--- src/rtl/pilots_extract_axi_stream.sv ---
// -----------------------------------------------------------------------------
// pilots_extract_axi_stream
//
// Receive-side subcarrier demultiplexer. Consumes 64-sample OFDM symbols in
// natural subcarrier order straight from the FFT, drops the null carriers
// (0, 27..37), forwards the 48 data carriers on m_data_* and the 4 pilots
// (7, 21, 43, 57 -> k = 0..3) on m_pilot_*.
//
// Optional feature macro: PILOT_DEROTATE_EN
//   defined   : pilot k with PILOT_SIGN[k]=1 has I and Q negated with
//               saturation (-(-32768) -> 32767).
//   undefined : pilots pass raw; PILOT_SIGN has no effect.
//
// Ports
//   clk, rst_n                 clock, asynchronous active-low reset
//   s_axis_tvalid/tready       input handshake
//   s_axis_tdata[31:0]         {Q[31:16], I[15:0]} signed Q1.15
//   s_axis_tlast               last sample of frame
//   s_axis_symb_tlast          last sample of symbol
//   m_data_*                   data carrier stream (tdata, tlast, symb_tlast)
//   m_pilot_*                  pilot stream, tuser = pilot index k
//   symb_err                   one-cycle pulse on symbol misalignment
//
// Handshake: a beat transfers on a rising edge where tvalid and tready are
// both high. Output tvalid/tdata/flags stay constant while tvalid=1 and
// tready=0. s_axis_tready depends only on the output register state and the
// output readies, never on s_axis_tvalid.
// -----------------------------------------------------------------------------
module pilots_extract_axi_stream #(
  parameter logic [3:0] PILOT_SIGN = 4'b1000
) (
  input  logic        clk,
  input  logic        rst_n,
  input  logic        s_axis_tvalid,
  output logic        s_axis_tready,
  input  logic [31:0] s_axis_tdata,
  input  logic        s_axis_tlast,
  input  logic        s_axis_symb_tlast,
  output logic        m_data_tvalid,
  input  logic        m_data_tready,
  output logic [31:0] m_data_tdata,
  output logic        m_data_tlast,
  output logic        m_data_symb_tlast,
  output logic        m_pilot_tvalid,
  input  logic        m_pilot_tready,
  output logic [31:0] m_pilot_tdata,
  output logic [1:0]  m_pilot_tuser,
  output logic        symb_err
);

  logic [5:0]  sc_cnt_q, sc_cnt_d;
  logic        data_valid_q, data_valid_d;
  logic [31:0] data_tdata_q, data_tdata_d;
  logic        data_tlast_q, data_tlast_d;
  logic        data_slast_q, data_slast_d;
  logic        pilot_valid_q, pilot_valid_d;
  logic [31:0] pilot_tdata_q, pilot_tdata_d;
  logic [1:0]  pilot_k_q, pilot_k_d;
  logic        symb_err_q, symb_err_d;

  logic        accept;
  logic        is_null;
  logic        is_pilot;
  logic        is_data;
  logic [1:0]  pilot_k;
  logic [31:0] pilot_data;

  // Gated with rst_n so the input side is closed while reset is held.
  assign s_axis_tready = rst_n & (!data_valid_q | m_data_tready)
                               & (!pilot_valid_q | m_pilot_tready);
  assign accept = s_axis_tvalid & s_axis_tready;

  // Subcarrier classification of the index the current beat lands on.
  always_comb begin
    is_null  = 1'b0;
    is_pilot = 1'b0;
    pilot_k  = 2'd0;
    if (sc_cnt_q == 6'd0 || (sc_cnt_q >= 6'd27 && sc_cnt_q <= 6'd37)) begin
      is_null = 1'b1;
    end
    case (sc_cnt_q)
      6'd7:    begin is_pilot = 1'b1; pilot_k = 2'd0; end
      6'd21:   begin is_pilot = 1'b1; pilot_k = 2'd1; end
      6'd43:   begin is_pilot = 1'b1; pilot_k = 2'd2; end
      6'd57:   begin is_pilot = 1'b1; pilot_k = 2'd3; end
      default: ;
    endcase
  end
  assign is_data = !is_null && !is_pilot;

`ifdef PILOT_DEROTATE_EN
  // Two's-complement negate, clamping the single unrepresentable case.
  function automatic logic [15:0] neg_sat(input logic [15:0] x);
    if (x == 16'h8000) return 16'h7FFF;
    return ~x + 16'd1;
  endfunction

  always_comb begin
    pilot_data = s_axis_tdata;
    if (PILOT_SIGN[pilot_k]) begin
      pilot_data = {neg_sat(s_axis_tdata[31:16]), neg_sat(s_axis_tdata[15:0])};
    end
  end
`else
  logic unused_pilot_sign;
  assign unused_pilot_sign = ^PILOT_SIGN;
  assign pilot_data = s_axis_tdata;
`endif

  always_comb begin
    // An output register drains on its handshake and may reload in the
    // same cycle.
    data_valid_d  = data_valid_q & !m_data_tready;
    data_tdata_d  = data_tdata_q;
    data_tlast_d  = data_tlast_q;
    data_slast_d  = data_slast_q;
    pilot_valid_d = pilot_valid_q & !m_pilot_tready;
    pilot_tdata_d = pilot_tdata_q;
    pilot_k_d     = pilot_k_q;
    sc_cnt_d      = sc_cnt_q;
    symb_err_d    = 1'b0;

    if (accept) begin
      if (is_data) begin
        data_valid_d = 1'b1;
        data_tdata_d = s_axis_tdata;
        data_tlast_d = s_axis_tlast;
        data_slast_d = s_axis_symb_tlast;
      end
      if (is_pilot) begin
        pilot_valid_d = 1'b1;
        pilot_tdata_d = pilot_data;
        pilot_k_d     = pilot_k;
      end
      // symb_tlast must coincide with index 63; any disagreement is an error.
      symb_err_d = s_axis_symb_tlast ^ (sc_cnt_q == 6'd63);
      // symb_tlast always realigns the counter to the start of a symbol.
      sc_cnt_d   = s_axis_symb_tlast ? 6'd0 : sc_cnt_q + 6'd1;
    end
  end

  always_ff @(posedge clk or negedge rst_n) begin
    if (!rst_n) begin
      sc_cnt_q      <= 6'd0;
      data_valid_q  <= 1'b0;
      data_tdata_q  <= 32'd0;
      data_tlast_q  <= 1'b0;
      data_slast_q  <= 1'b0;
      pilot_valid_q <= 1'b0;
      pilot_tdata_q <= 32'd0;
      pilot_k_q     <= 2'd0;
      symb_err_q    <= 1'b0;
    end else begin
      sc_cnt_q      <= sc_cnt_d;
      data_valid_q  <= data_valid_d;
      data_tdata_q  <= data_tdata_d;
      data_tlast_q  <= data_tlast_d;
      data_slast_q  <= data_slast_d;
      pilot_valid_q <= pilot_valid_d;
      pilot_tdata_q <= pilot_tdata_d;
      pilot_k_q     <= pilot_k_d;
      symb_err_q    <= symb_err_d;
    end
  end

  assign m_data_tvalid     = data_valid_q;
  assign m_data_tdata      = data_tdata_q;
  assign m_data_tlast      = data_tlast_q;
  assign m_data_symb_tlast = data_slast_q;
  assign m_pilot_tvalid    = pilot_valid_q;
  assign m_pilot_tdata     = pilot_tdata_q;
  assign m_pilot_tuser     = pilot_k_q;
  assign symb_err          = symb_err_q;

endmodule

--- config.mk ---
export PLATFORM = ihp-sg13g2
export DESIGN_NAME = pilots_extract_axi_stream
export DESIGN_NICKNAME = d
export VERILOG_FILES = /design/src/rtl/pilots_extract_axi_stream.sv
export SDC_FILE = /design/constraint.sdc
export NUM_CORES = 1
export LEC_CHECK = 0
export ABC_AREA = 1
export BUFFER_PORTS_ARGS = -buffer_cell sg13g2_buf_4
export CAP_MARGIN = 0
export CORE_AREA = 18 18 135 138
export CTS_BUF_LIST = sg13g2_buf_4
export DETAILED_ROUTE_END_ITERATION = 8
export DIE_AREA = 0 0 153 156
export PLACE_DENSITY = 0.83
export SLEW_MARGIN = 20
export SYNTH_ARGS = -nofsm -noshare
export SYNTH_HDL_FRONTEND = slang
export SYNTH_SLANG_ARGS = --single-unit
--- constraint.sdc ---
create_clock -name clk -period 1.3 [get_ports clk]
set_clock_uncertainty 0.1 [all_clocks]
set_input_delay 0.195 -clock clk [delete_from_list [all_inputs] [get_ports clk]]
set_output_delay 0.195 -clock clk [all_outputs]
set_load 0.01 [all_outputs]
==> results of run 1 <==
[layer usage]
layer	global-route usage	routed length, um
Metal5	0	10
Metal4	0.00138	639
Metal3	0.122	6080
Metal2	0.241	8900
[through the flow]
stage / hold slack [ns] / setup WS (ns) / instances
finish: 0.0621 / -0.0371 / 583
global route: 0.0405 / -0.102 / 583
CTS: 0.00116 / 0.00445 / 573
detailed placement: 0.182 / -0.0676 / 517
global placement: 0.178 / -0.0337 / 517
floorplan: 0.191 / 0.0377 / 371
[sequential cells by signal (all words and copies together) (netlist names), 2 cells and up]
name,flops
m_data_tdata,32
m_pilot_tdata,32
m_pilot_tuser,2
sc_cnt_q,6
[area by class of cell]
type                       instances  area (um^2)  area share
sequential                        77         3780       0.394
clock inverter                     3         16.3     0.00170
inverter                          49          276      0.0287
multi-input combinational        227         2020       0.210
timing repair buffer             210         3260       0.340
clock buffer                      17          247      0.0257
[how the worst min path moves through the flow]
stage,startpoint,end,slack [ns],cells after the start
floorplan,rst_n,m_data_symb_tlast,0.19,0
global placement,m_data_tdata[12],m_data_tdata[12],0.18,2
detailed placement,m_data_tdata[8],m_data_tdata[8],0.18,2
CTS,m_pilot_tready,m_pilot_tvalid,0.001,4
global route,m_data_tready,m_data_tvalid,0.04,3
finish,m_data_tready,m_data_tvalid,0.06,3
[cell usage in the layout (no fill, tap or decap), types with 2 or more instances in the layout]
cell type      synthesis  routed
nor3_1                 2       2
buf_4                  1     129
a21oi_1                7       6
nand2_1              118      75
dfrbpq_1              77      71
inv_1                 48      49
buf_1                 11      28
nor2_1                14       8
nand2_2                1      44
nor2_2                 1       7
buf_2                  6      11
dfrbpq_2               0       6
dlygate4sd3_1          0      35
nand3_1               41      41
o21ai_1               39      39
inv_2                  1       2
buf_16                 0       9
buf_8                  0      15
[logic make-up after synthesis]
family | Yosys count
and+or+nand+nor | 181
buffers and inverters | 67
DFF | 77
AOI/OAI and AO/OA | 46
[worst max-delay path, delay by kind of cell, from the launching register on]
kind	cells	cell delay, ns
buffers and inverters	5	0.41
DFF	1	0.21
and+or+nand+nor	5	0.36
AOI/OAI and AO/OA	1	0.13
[power by group]
part           internal (mW)  switching, mW
combinational           1.60           1.17
clock                  0.483          0.535
sequential              4.62          0.453
[repair_timing]
item                       in CTS  in global routing
hold buffers                   34                  1
gates cloned                    0                  0
hold endpoints to repair       65                  1
gates resized for setup         6                 89
pin swaps                       2                 13
setup endpoints to repair      54                 73
setup buffers                   2                 11
==> reports/results.tsv, run 1 <==
stage	metric	value	unit
drt	wl	15.6	mm
outcome	failed_checks	fanout limit, setup timing	
placed_design	numPortBuffers	110	
global_route	grt_max_degree	17	
timing	finalSetupViolCount	33	
drt	drc	0	
placed_design	dpl_cell_area	0.00812	mm^2
drt	viasPerCell	5.57	
clocking	cts_root_buf	buf_4	
timing	fin_ws	-0.0371	ns
clocking	insertion_delay	0.29	ns
synthesis	synth_most_common_cell	nand2_1	
synthesis	avgSynthCellArea	16.2	um^2
setup_path	r2r_start	sc_cnt_q[2]	
floorplanning	die_y	156	um
hold_path	hold_class	in2reg	
timing	drv_fanout	1	
synthesis	dominantRegCellSynth	dfrbpq_1	
floorplanning	nWellTaps	0	
synthesis	synth_cell_types	18	
timing	hold_violations	0	
job	maxCapViolations	0	
setup_path	worstSetupEndpoint	m_data_tdata[2]	
clocking	clk_pin_slew	0.04	ns
placed_design	gp_congestion	0.552	
drt	drtPass1Iterations	4	
setup_path	startpoint	sc_cnt_q[2]	
cells_and_area	diodes	0	
synthesis	synth_largest_area_cell	dfrbpq_1	
synthesis	synth_compound_area_frac	0.0693	
floorplanning	row_count	31	
synthesis	synth_xor_area_frac	0	
synthesis	netlist_instances	371	
power_and_ir_drop	p_leak	358	nW
drt	drt_iter0_markers	198	
clocking	cts_tree	done	
clocking	cts-htree-levels	4	
drt	ant_nets	0	
synthesis	synth_area	0.00603	mm^2
synthesis	ys_ff_latch	77	
global_route	grt_pass1_vias	3261	
floorplanning	initial_core_util	0.441	
synthesis	yosys_warnings	1	
setup_path	cp.required	1.37	ns
synthesis	ys_top_cells_by_count	nand2_1, dfrbpq_1, inv_1	
synthesis	synth_mux_area_frac	0	
synthesis	synth_comb_area_leader	simple AND/OR/NAND/NOR gates	
timing	rsz0062_at_grt	yes	
cells_and_area	fin_nets	621	
power_and_ir_drop	total_power	8.87	mW
placed_design	detailed_place_hpwl	11.1	mm
power_and_ir_drop	vdd_drop_max	22200	uV
floorplanning	dieArea	0.0239	mm^2
global_route	grt_antenna_before_repair	0	
timing	fmax	748	MHz
clocking	clockBufferDepth	2	
floorplanning	die_w	153	um
timing	tns	-0.352	ns
power_and_ir_drop	p_per_area	924	mW/mm^2
cells_and_area	final.fill_count	583	
setup_path	ff2ff_setup_slack	-0.04	ns
setup_path	cp.arrival	1.41	ns
synthesis	yosysSeqAreaShare	0.626	
timing	finalCritPeriodShare	1.03	
setup_path	end_kind	register	
clocking	clkSinkCount	77	
global_route	track_usage	0.0869	
synthesis	yosys.area_share.simple	0.235	
synthesis	synth_fp_nets	410	
global_route	grt_pass1_wl	23.1	mm
global_route	overflow	0	
setup_path	cpMaxStageDelayCell	dfrbpq_2	
setup_path	cpPeakStageDelay	0.21	ns
cells_and_area	layout-drive-gt1-share	0.388	
floorplanning	io_pins	111	
synthesis	synthDominantCellAreaShare	0.626	
synthesis	synthTopCellsByArea	dfrbpq_1, nand2_1, nand3_1	
cells_and_area	design_area	0.00960	mm^2
timing	relSlewSlack	0.899	
setup_path	r2r-end	m_data_tdata[2]	
cells_and_area	utilization	0.703	
drt	via_count	3248	
timing	drv_slew	0	
setup_path	path_class	reg2reg	
drt	wl_per_cell	26.8	um
timing	period_needed	1.34	ns
setup_path	cp_max_fo	6	
cells_and_area	syn_to_final_growth	59.4	%
setup_path	start_kind	register	
clocking	cts_buffers	17	
floorplanning	placeableCoreArea	0.0137	mm^2
timing	worst_pin_slew	0.254	ns
setup_path	path_cells	inv_4 -> buf_8 -> o21ai_1 -> nor2_2 -> nor3_2 -> buf_1 -> nand2_2 -> buf_8 -> buf_16 -> nand2_1 -> nand2_1	
setup_path	reg2reg_depth	11	
outcome	outcome	complete, but fails checks	
Note: power is estimated with default switching activity, not from simulation.
==> run 2: changes to the inputs <==
--- a/config.mk
+++ b/config.mk
@@ -15,2 +15,3 @@
 export PLACE_DENSITY = 0.83
+export SETUP_SLACK_MARGIN = 0.3
 export SLEW_MARGIN = 20
==> constraint.sdc (replaced) <==
create_clock -name clk -period 1.3 [get_ports clk]
set_clock_uncertainty 0.1 [all_clocks]
set_input_delay 0.13 -clock clk [delete_from_list [all_inputs] [get_ports clk]]
set_output_delay 0.13 -clock clk [all_outputs]
set_load 0.01 [all_outputs]
==> run 2 against run 1 <==
Compared with the run above:
- the flow still finishes with violations (fanout limit, setup timing)
- cell count rose by 7.0%
- combinational power grew 9.4%
- die area stayed put
- worst setup slack improved by 0.027 ns
- sequential cell count did not move
- critical endpoint is now m_pilot_tdata[3]
- via count rose by 4.5%
- global-route usage is 0.39 points higher
- critical path type unchanged
- register-to-register slack improved by 0.03 ns
- routed wire length grew 3.8%
- clock-buffer cell count did not move
- total power up 4.1%
- critical path depth shrank 1
- largest power group unchanged
==> reports/results.tsv, run 2 (synthesized netlist as in run 1, its figures left out) <==
stage	metric	value	unit	change
setup_path	path_cells	nand2_2 -> inv_2 -> nand3_1 -> nand2_2 -> nor2_2 -> nor2_2 -> buf_8 -> buf_16 -> nand2_2 -> o21ai_1		
timing	tns	-0.0165	ns	+0.335 ns
timing	period_needed	1.31	ns	-0.0266 ns
floorplanning	initial_core_util	0.441		unchanged
placed_design	detailed_place_hpwl	10.7	mm	-3.3%
drt	viasPerCell	5.44		-2.3%
cells_and_area	layout-drive-gt1-share	0.481		+0.0931
clocking	cts_root_buf	buf_4		
clocking	clkSinkCount	77		unchanged
floorplanning	row_count	31		unchanged
clocking	clk_pin_slew	0.05	ns	about the same
cells_and_area	fin_nets	650		+4.7%
global_route	grt_antenna_before_repair	0		unchanged
power_and_ir_drop	p_per_area	896	mW/mm^2	-3.0%
setup_path	cpMaxStageDelayCell	dfrbpq_2		
setup_path	r2r_start	sc_cnt_q[5]		
clocking	cts_buffers	17		unchanged
global_route	grt_pass1_wl	24.1	mm	+4.2%
setup_path	cp_max_fo	8		+2
timing	relSlewSlack	0.902		+0.00292
setup_path	cpMostUsedCell	nand2_2		
timing	finalSetupViolCount	2		-94%
setup_path	startpoint	sc_cnt_q[5]		
floorplanning	nWellTaps	0		unchanged
cells_and_area	syn_to_final_growth	71.0	%	
outcome	outcome	complete, but fails checks		
setup_path	cp.arrival	1.35	ns	-0.06 ns
setup_path	reg2reg_depth	10		-1
global_route	track_usage	0.0908		+0.00395
setup_path	r2r-end	m_pilot_tdata[3]		
outcome	failed_checks	fanout limit, setup timing		
timing	fin_ws	-0.0105	ns	+0.0266 ns
floorplanning	die_y	156	um	unchanged
timing	drv_slew	0		unchanged
setup_path	end_kind	register		
drt	drt_iter0_markers	286		+44%
setup_path	start_kind	register		
timing	drv_fanout	1		unchanged
floorplanning	placeableCoreArea	0.0137	mm^2	unchanged
global_route	grt_max_degree	17		unchanged
floorplanning	io_pins	111		unchanged
drt	wl_per_cell	26.0	um	-3.1%
cells_and_area	most-common-layout-cells	buf_4, nand2_2, dfrbpq_1		
clocking	clockBufferDepth	2		unchanged
drt	drc	0		unchanged
timing	fmax	763	MHz	+2.0%
cells_and_area	final_common_cell	buf_4		
global_route	overflow	0		unchanged
drt	via_count	3395		+4.5%
placed_design	gp_congestion	0.553		+0.24%
setup_path	cpPeakStageDelay	0.24	ns	+0.03 ns
clocking	insertion_delay	0.28	ns	about the same
timing	hold_violations	0		unchanged
setup_path	ff2ff_setup_slack	-0.01	ns	+0.03 ns
timing	rsz0062_at_grt	yes		
drt	wl	16.2	mm	+3.8%
timing	worst_pin_slew	0.247	ns	-0.00733 ns
timing	finalCritPeriodShare	1.01		-0.0205
clocking	cts_tree	done		
placed_design	numPortBuffers	110		unchanged
power_and_ir_drop	vdd_drop_max	15300	uV	-31%
placed_design	post-place-cells	522		+0.97%
floorplanning	die_w	153	um	unchanged
cells_and_area	utilization	0.754		+0.0514
drt	drtPass1Iterations	5		+1
setup_path	path_class	reg2reg		
clocking	cts-htree-levels	4		unchanged
hold_path	hold_class	in2reg		
power_and_ir_drop	p_leak	326	nW	-8.9%
setup_path	worstSetupEndpoint	m_pilot_tdata[3]		
floorplanning	dieArea	0.0239	mm^2	unchanged
cells_and_area	diodes	0		unchanged
drt	ant_nets	0		unchanged
timing	hold_slack	0.0466	ns	-0.0155 ns
global_route	grt_pass1_vias	3369		+3.3%
setup_path	cp.required	1.34	ns	-0.03 ns
cells_and_area	layout.cells.non_filler	624		+7.0%
job	maxCapViolations	0		unchanged
-- run 2: report_power, final --
part,switching (mW),total (mW),internal (mW)
Clock,0.576,1.09,0.511
Combinational,1.26,3.04,1.78
Sequential,0.485,5.11,4.62
-- run 2: per-layer routing --
layer,vias to the layer above,track usage,routed length [um]
Metal2,1555,0.254,9390
Metal5,-,0,27
Metal1,1732,-,-
Metal3,104,0.127,6350
Metal4,4,0.000985,441
-- run 2: metrics by stage --
step	area, um^2	worst slack (ns)	power (mW)
finish	10300	-0.0105	9.24
global route	10300	-0.0842	9.67
CTS	9900	0.0774	9.04
detailed placement	8310	0.0116	7.64
global placement	8310	0.0588	7.54
floorplan	6250	0.103	5.87
-- run 2: how the worst min path moves through the flow --
stage	endpoint	from	cells after the start	slack [ns]
2_1_floorplan	m_pilot_tdata[0]	s_axis_tdata[0]	2	0.12
3_3_place_gp	m_data_tdata[28]	m_data_tdata[28]	2	0.18
3_5_place_dp	m_data_tdata[23]	m_data_tdata[23]	2	0.18
4_1_cts	m_data_tvalid	m_data_tready	4	0.03
5_1_grt	m_data_tvalid	m_data_tready	4	0.03
6_report	m_data_tvalid	m_data_tready	4	0.05
-- run 2: layout make-up --
type | instances | area (um^2)
clock inverters | 15 | 81.6
clock buffers | 17 | 247
fillers | 552 | 3360
flip-flops and latches | 77 | 3790
inverters | 49 | 290
repair buffers | 239 | 3670
multi-input cells | 227 | 2230
-- run 2: worst max-delay path: cells and delay by family, from the launching register on --
family	cells	cell delay [ns]
DFF	1	0.24
AOI/OAI and AO/OA	1	0.06
buffers and inverters	3	0.27
and+or+nand+nor	6	0.47
-- run 2: repair_timing --
item / CTS / global route
resized for setup: 88 / 59
endpoints found under the setup margin: 77 / 78
hold endpoints to repair: 73 / 0
cloned: 0 / 0
pin swaps: 10 / 15
setup buffers: 18 / 16
hold buffers: 36 / 0
==> run 3: changes to the inputs <==
CTS_BUF_LIST = not set   (was sg13g2_buf_4)
PLACE_DENSITY = 0.74   (was 0.83)
SETUP_SLACK_MARGIN = 0.1   (was 0.3)
==> run 3 against run 2 <==
Compared with the run above:
- the flow still finishes with violations (fanout limit, setup timing)
- sequential share of layout area down 0.34 points
- critical path depth grew 1
- clock power grew 41%
- via count decreased by 1.3%
- total power grew 4.1%
- maximum frequency shrank 4.0%
- sequential power about the same
- utilization grew 0.68 points
- combinational power fell by 2%
- critical path type unchanged
- highest routed layer is now Metal4
==> reports/results.tsv, run 3 (synthesized netlist as in run 1, its figures left out) <==
stage	metric	value	unit	change
clocking	cts_buffers	17		unchanged
timing	relSlewSlack	0.902		about the same
timing	drv_fanout	1		unchanged
power_and_ir_drop	vdd_drop_max	12900	uV	-15%
floorplanning	dieArea	0.0239	mm^2	unchanged
drt	viasPerCell	5.46		+0.28%
timing	hold_slack	0.0633	ns	+0.0167 ns
global_route	grt_pass1_vias	3270		-2.9%
timing	rsz0062_at_grt	yes		
clocking	clkSinkCount	77		unchanged
cells_and_area	fin_nets	652		+0.31%
setup_path	cp_num_buf_inv	4		+1
setup_path	reg2reg_depth	11		+1
global_route	grt_antenna_before_repair	0		unchanged
setup_path	cpMostUsedCell	nor2_2		
setup_path	end_kind	register		
cells_and_area	utilization	0.761		+0.00677
clocking	clk_pin_slew	0.03	ns	-0.02 ns
timing	worst_pin_slew	0.246	ns	-0.000710 ns
cells_and_area	final_common_cell	buf_4		
cells_and_area	multi_input_area	0.00214	mm^2	-3.7%
setup_path	cp.depth	11		+1
hold_path	hold_class	in2async		
setup_path	ff2ff_setup_slack	-0.06	ns	-0.05 ns
power_and_ir_drop	p_per_area	925	mW/mm^2	+3.2%
drt	drt_iter0_markers	270		-5.6%
setup_path	r2r_start	sc_cnt_q[0]		
power_and_ir_drop	total_power	9.62	mW	+4.1%
floorplanning	io_pins	111		unchanged
job	maxCapViolations	0		unchanged
floorplanning	nWellTaps	0		unchanged
setup_path	path_cells	inv_2 -> nor2_2 -> nand3_1 -> nand2_1 -> nor2_2 -> nor2_2 -> buf_2 -> buf_8 -> buf_16 -> nand2_2 -> o21ai_1		
timing	finalSetupViolCount	19		+17
setup_path	startpoint	sc_cnt_q[0]		
power_and_ir_drop	p_leak	332	nW	+1.7%
timing	hold_violations	0		unchanged
placed_design	post-place-cells	514		-1.5%
drt	via_count	3350		-1.3%
clocking	cts_root_buf	buf_4		
drt	ant_nets	0		unchanged
clocking	cts_tree	done		
floorplanning	die_w	153	um	unchanged
cells_and_area	layout.cells.non_filler	614		-1.6%
timing	period_needed	1.36	ns	+0.0544 ns
outcome	failed_checks	fanout limit, setup timing		
timing	tns	-0.589	ns	-0.573 ns
timing	finalCritPeriodShare	1.05		+0.0418
floorplanning	placeableCoreArea	0.0137	mm^2	unchanged
timing	fmax	733	MHz	-4.0%
drt	drtPass1Iterations	4		-1
drt	drc	0		unchanged
setup_path	r2r-end	m_pilot_tdata[12]		
floorplanning	initial_core_util	0.441		unchanged
setup_path	cp_max_fo	8		unchanged
floorplanning	die_y	156	um	unchanged
placed_design	detailed_place_hpwl	10.7	mm	about the same
global_route	overflow	0		unchanged
global_route	grt_max_degree	17		unchanged
placed_design	gp_congestion	0.531		-3.9%
cells_and_area	final.fill_count	515		-6.7%
global_route	track_usage	0.0857		-0.00512
outcome	outcome	complete, but fails checks		
timing	fin_ws	-0.0648	ns	-0.0544 ns
global_route	grt_pass1_wl	22.7	mm	-5.7%
setup_path	cpMaxStageDelayCell	dfrbpq_2		
cells_and_area	syn_to_final_growth	72.6	%	
clocking	cts-htree-levels	4		unchanged
setup_path	start_kind	register		
floorplanning	row_count	31		unchanged
drt	wl	16.0	mm	-1.2%
cells_and_area	seq_area	0.00378	mm^2	about the same
setup_path	cp.arrival	1.46	ns	+0.11 ns
clocking	clockBufferDepth	2		unchanged
drt	wl_per_cell	26.1	um	+0.38%
setup_path	cpPeakStageDelay	0.19	ns	-0.05 ns
setup_path	path_class	reg2reg		
cells_and_area	most-common-layout-cells	buf_4, nand2_2, dfrbpq_1		
timing	drv_slew	0		unchanged
clocking	insertion_delay	0.33	ns	+0.05 ns
setup_path	crit_family	simple AND/OR/NAND/NOR gates		
cells_and_area	diodes	0		unchanged
setup_path	cp.required	1.40	ns	+0.06 ns
placed_design	numPortBuffers	110		unchanged
cells_and_area	layout-drive-gt1-share	0.459		-0.0215
setup_path	worstSetupEndpoint	m_pilot_tdata[12]		
## run 3: where the power goes
part / internal, mW / total, mW / switching, mW
sequential: 4.63 / 5.10 / 0.465
combinational: 1.77 / 2.98 / 1.21
clock: 0.933 / 1.54 / 0.606
total: 7.34 / 9.62 / 2.28
## run 3: final cells by class
cell class,instances,area share
inverters,49,0.0277
clock buffers,17,0.0377
flip-flops and latches,77,0.364
multi-input cells,227,0.206
clock inverters,3,0.00157
repair buffers,241,0.363
## run 3: metal layers
metal	GRT usage	wire length (um)	up-vias	part of all wire
Metal3	0.115	6010	116	0.38
Metal2	0.240	9170	1520	0.57
Metal4	0.00552	837	0	0.052
Metal1	-	-	1714	-
Metal5	0	0	-	0
## run 3: stage by stage
stage	cell area (um^2)	setup WS (ns)
final	10400	-0.0648
after global placement	8000	-0.0687
after floorplan	6060	0.0929
after global routing	10400	-0.131
after detailed placement	8000	-0.0768
after CTS	9630	0.0464
## run 3: worst min-delay path by stage
stage                     slack, ns  cells past startpoint                end
after detailed placement       0.18                      2    m_data_tdata[3]
after global routing           0.06                      2     m_pilot_tvalid
after floorplan                0.13                      0  m_data_symb_tlast
after global placement         0.18                      2   m_data_tdata[17]
after CTS                      0.05                      2     m_pilot_tvalid
final                          0.06                      2     m_pilot_tvalid
## run 3: timing repair
action,in CTS,in global routing
setup endpoints to repair,74,75
hold buffers,37,0
resized for setup,74,100
cloned,0,0
setup buffers,27,16
pin swaps,12,35
endpoints found under the hold margin,74,0
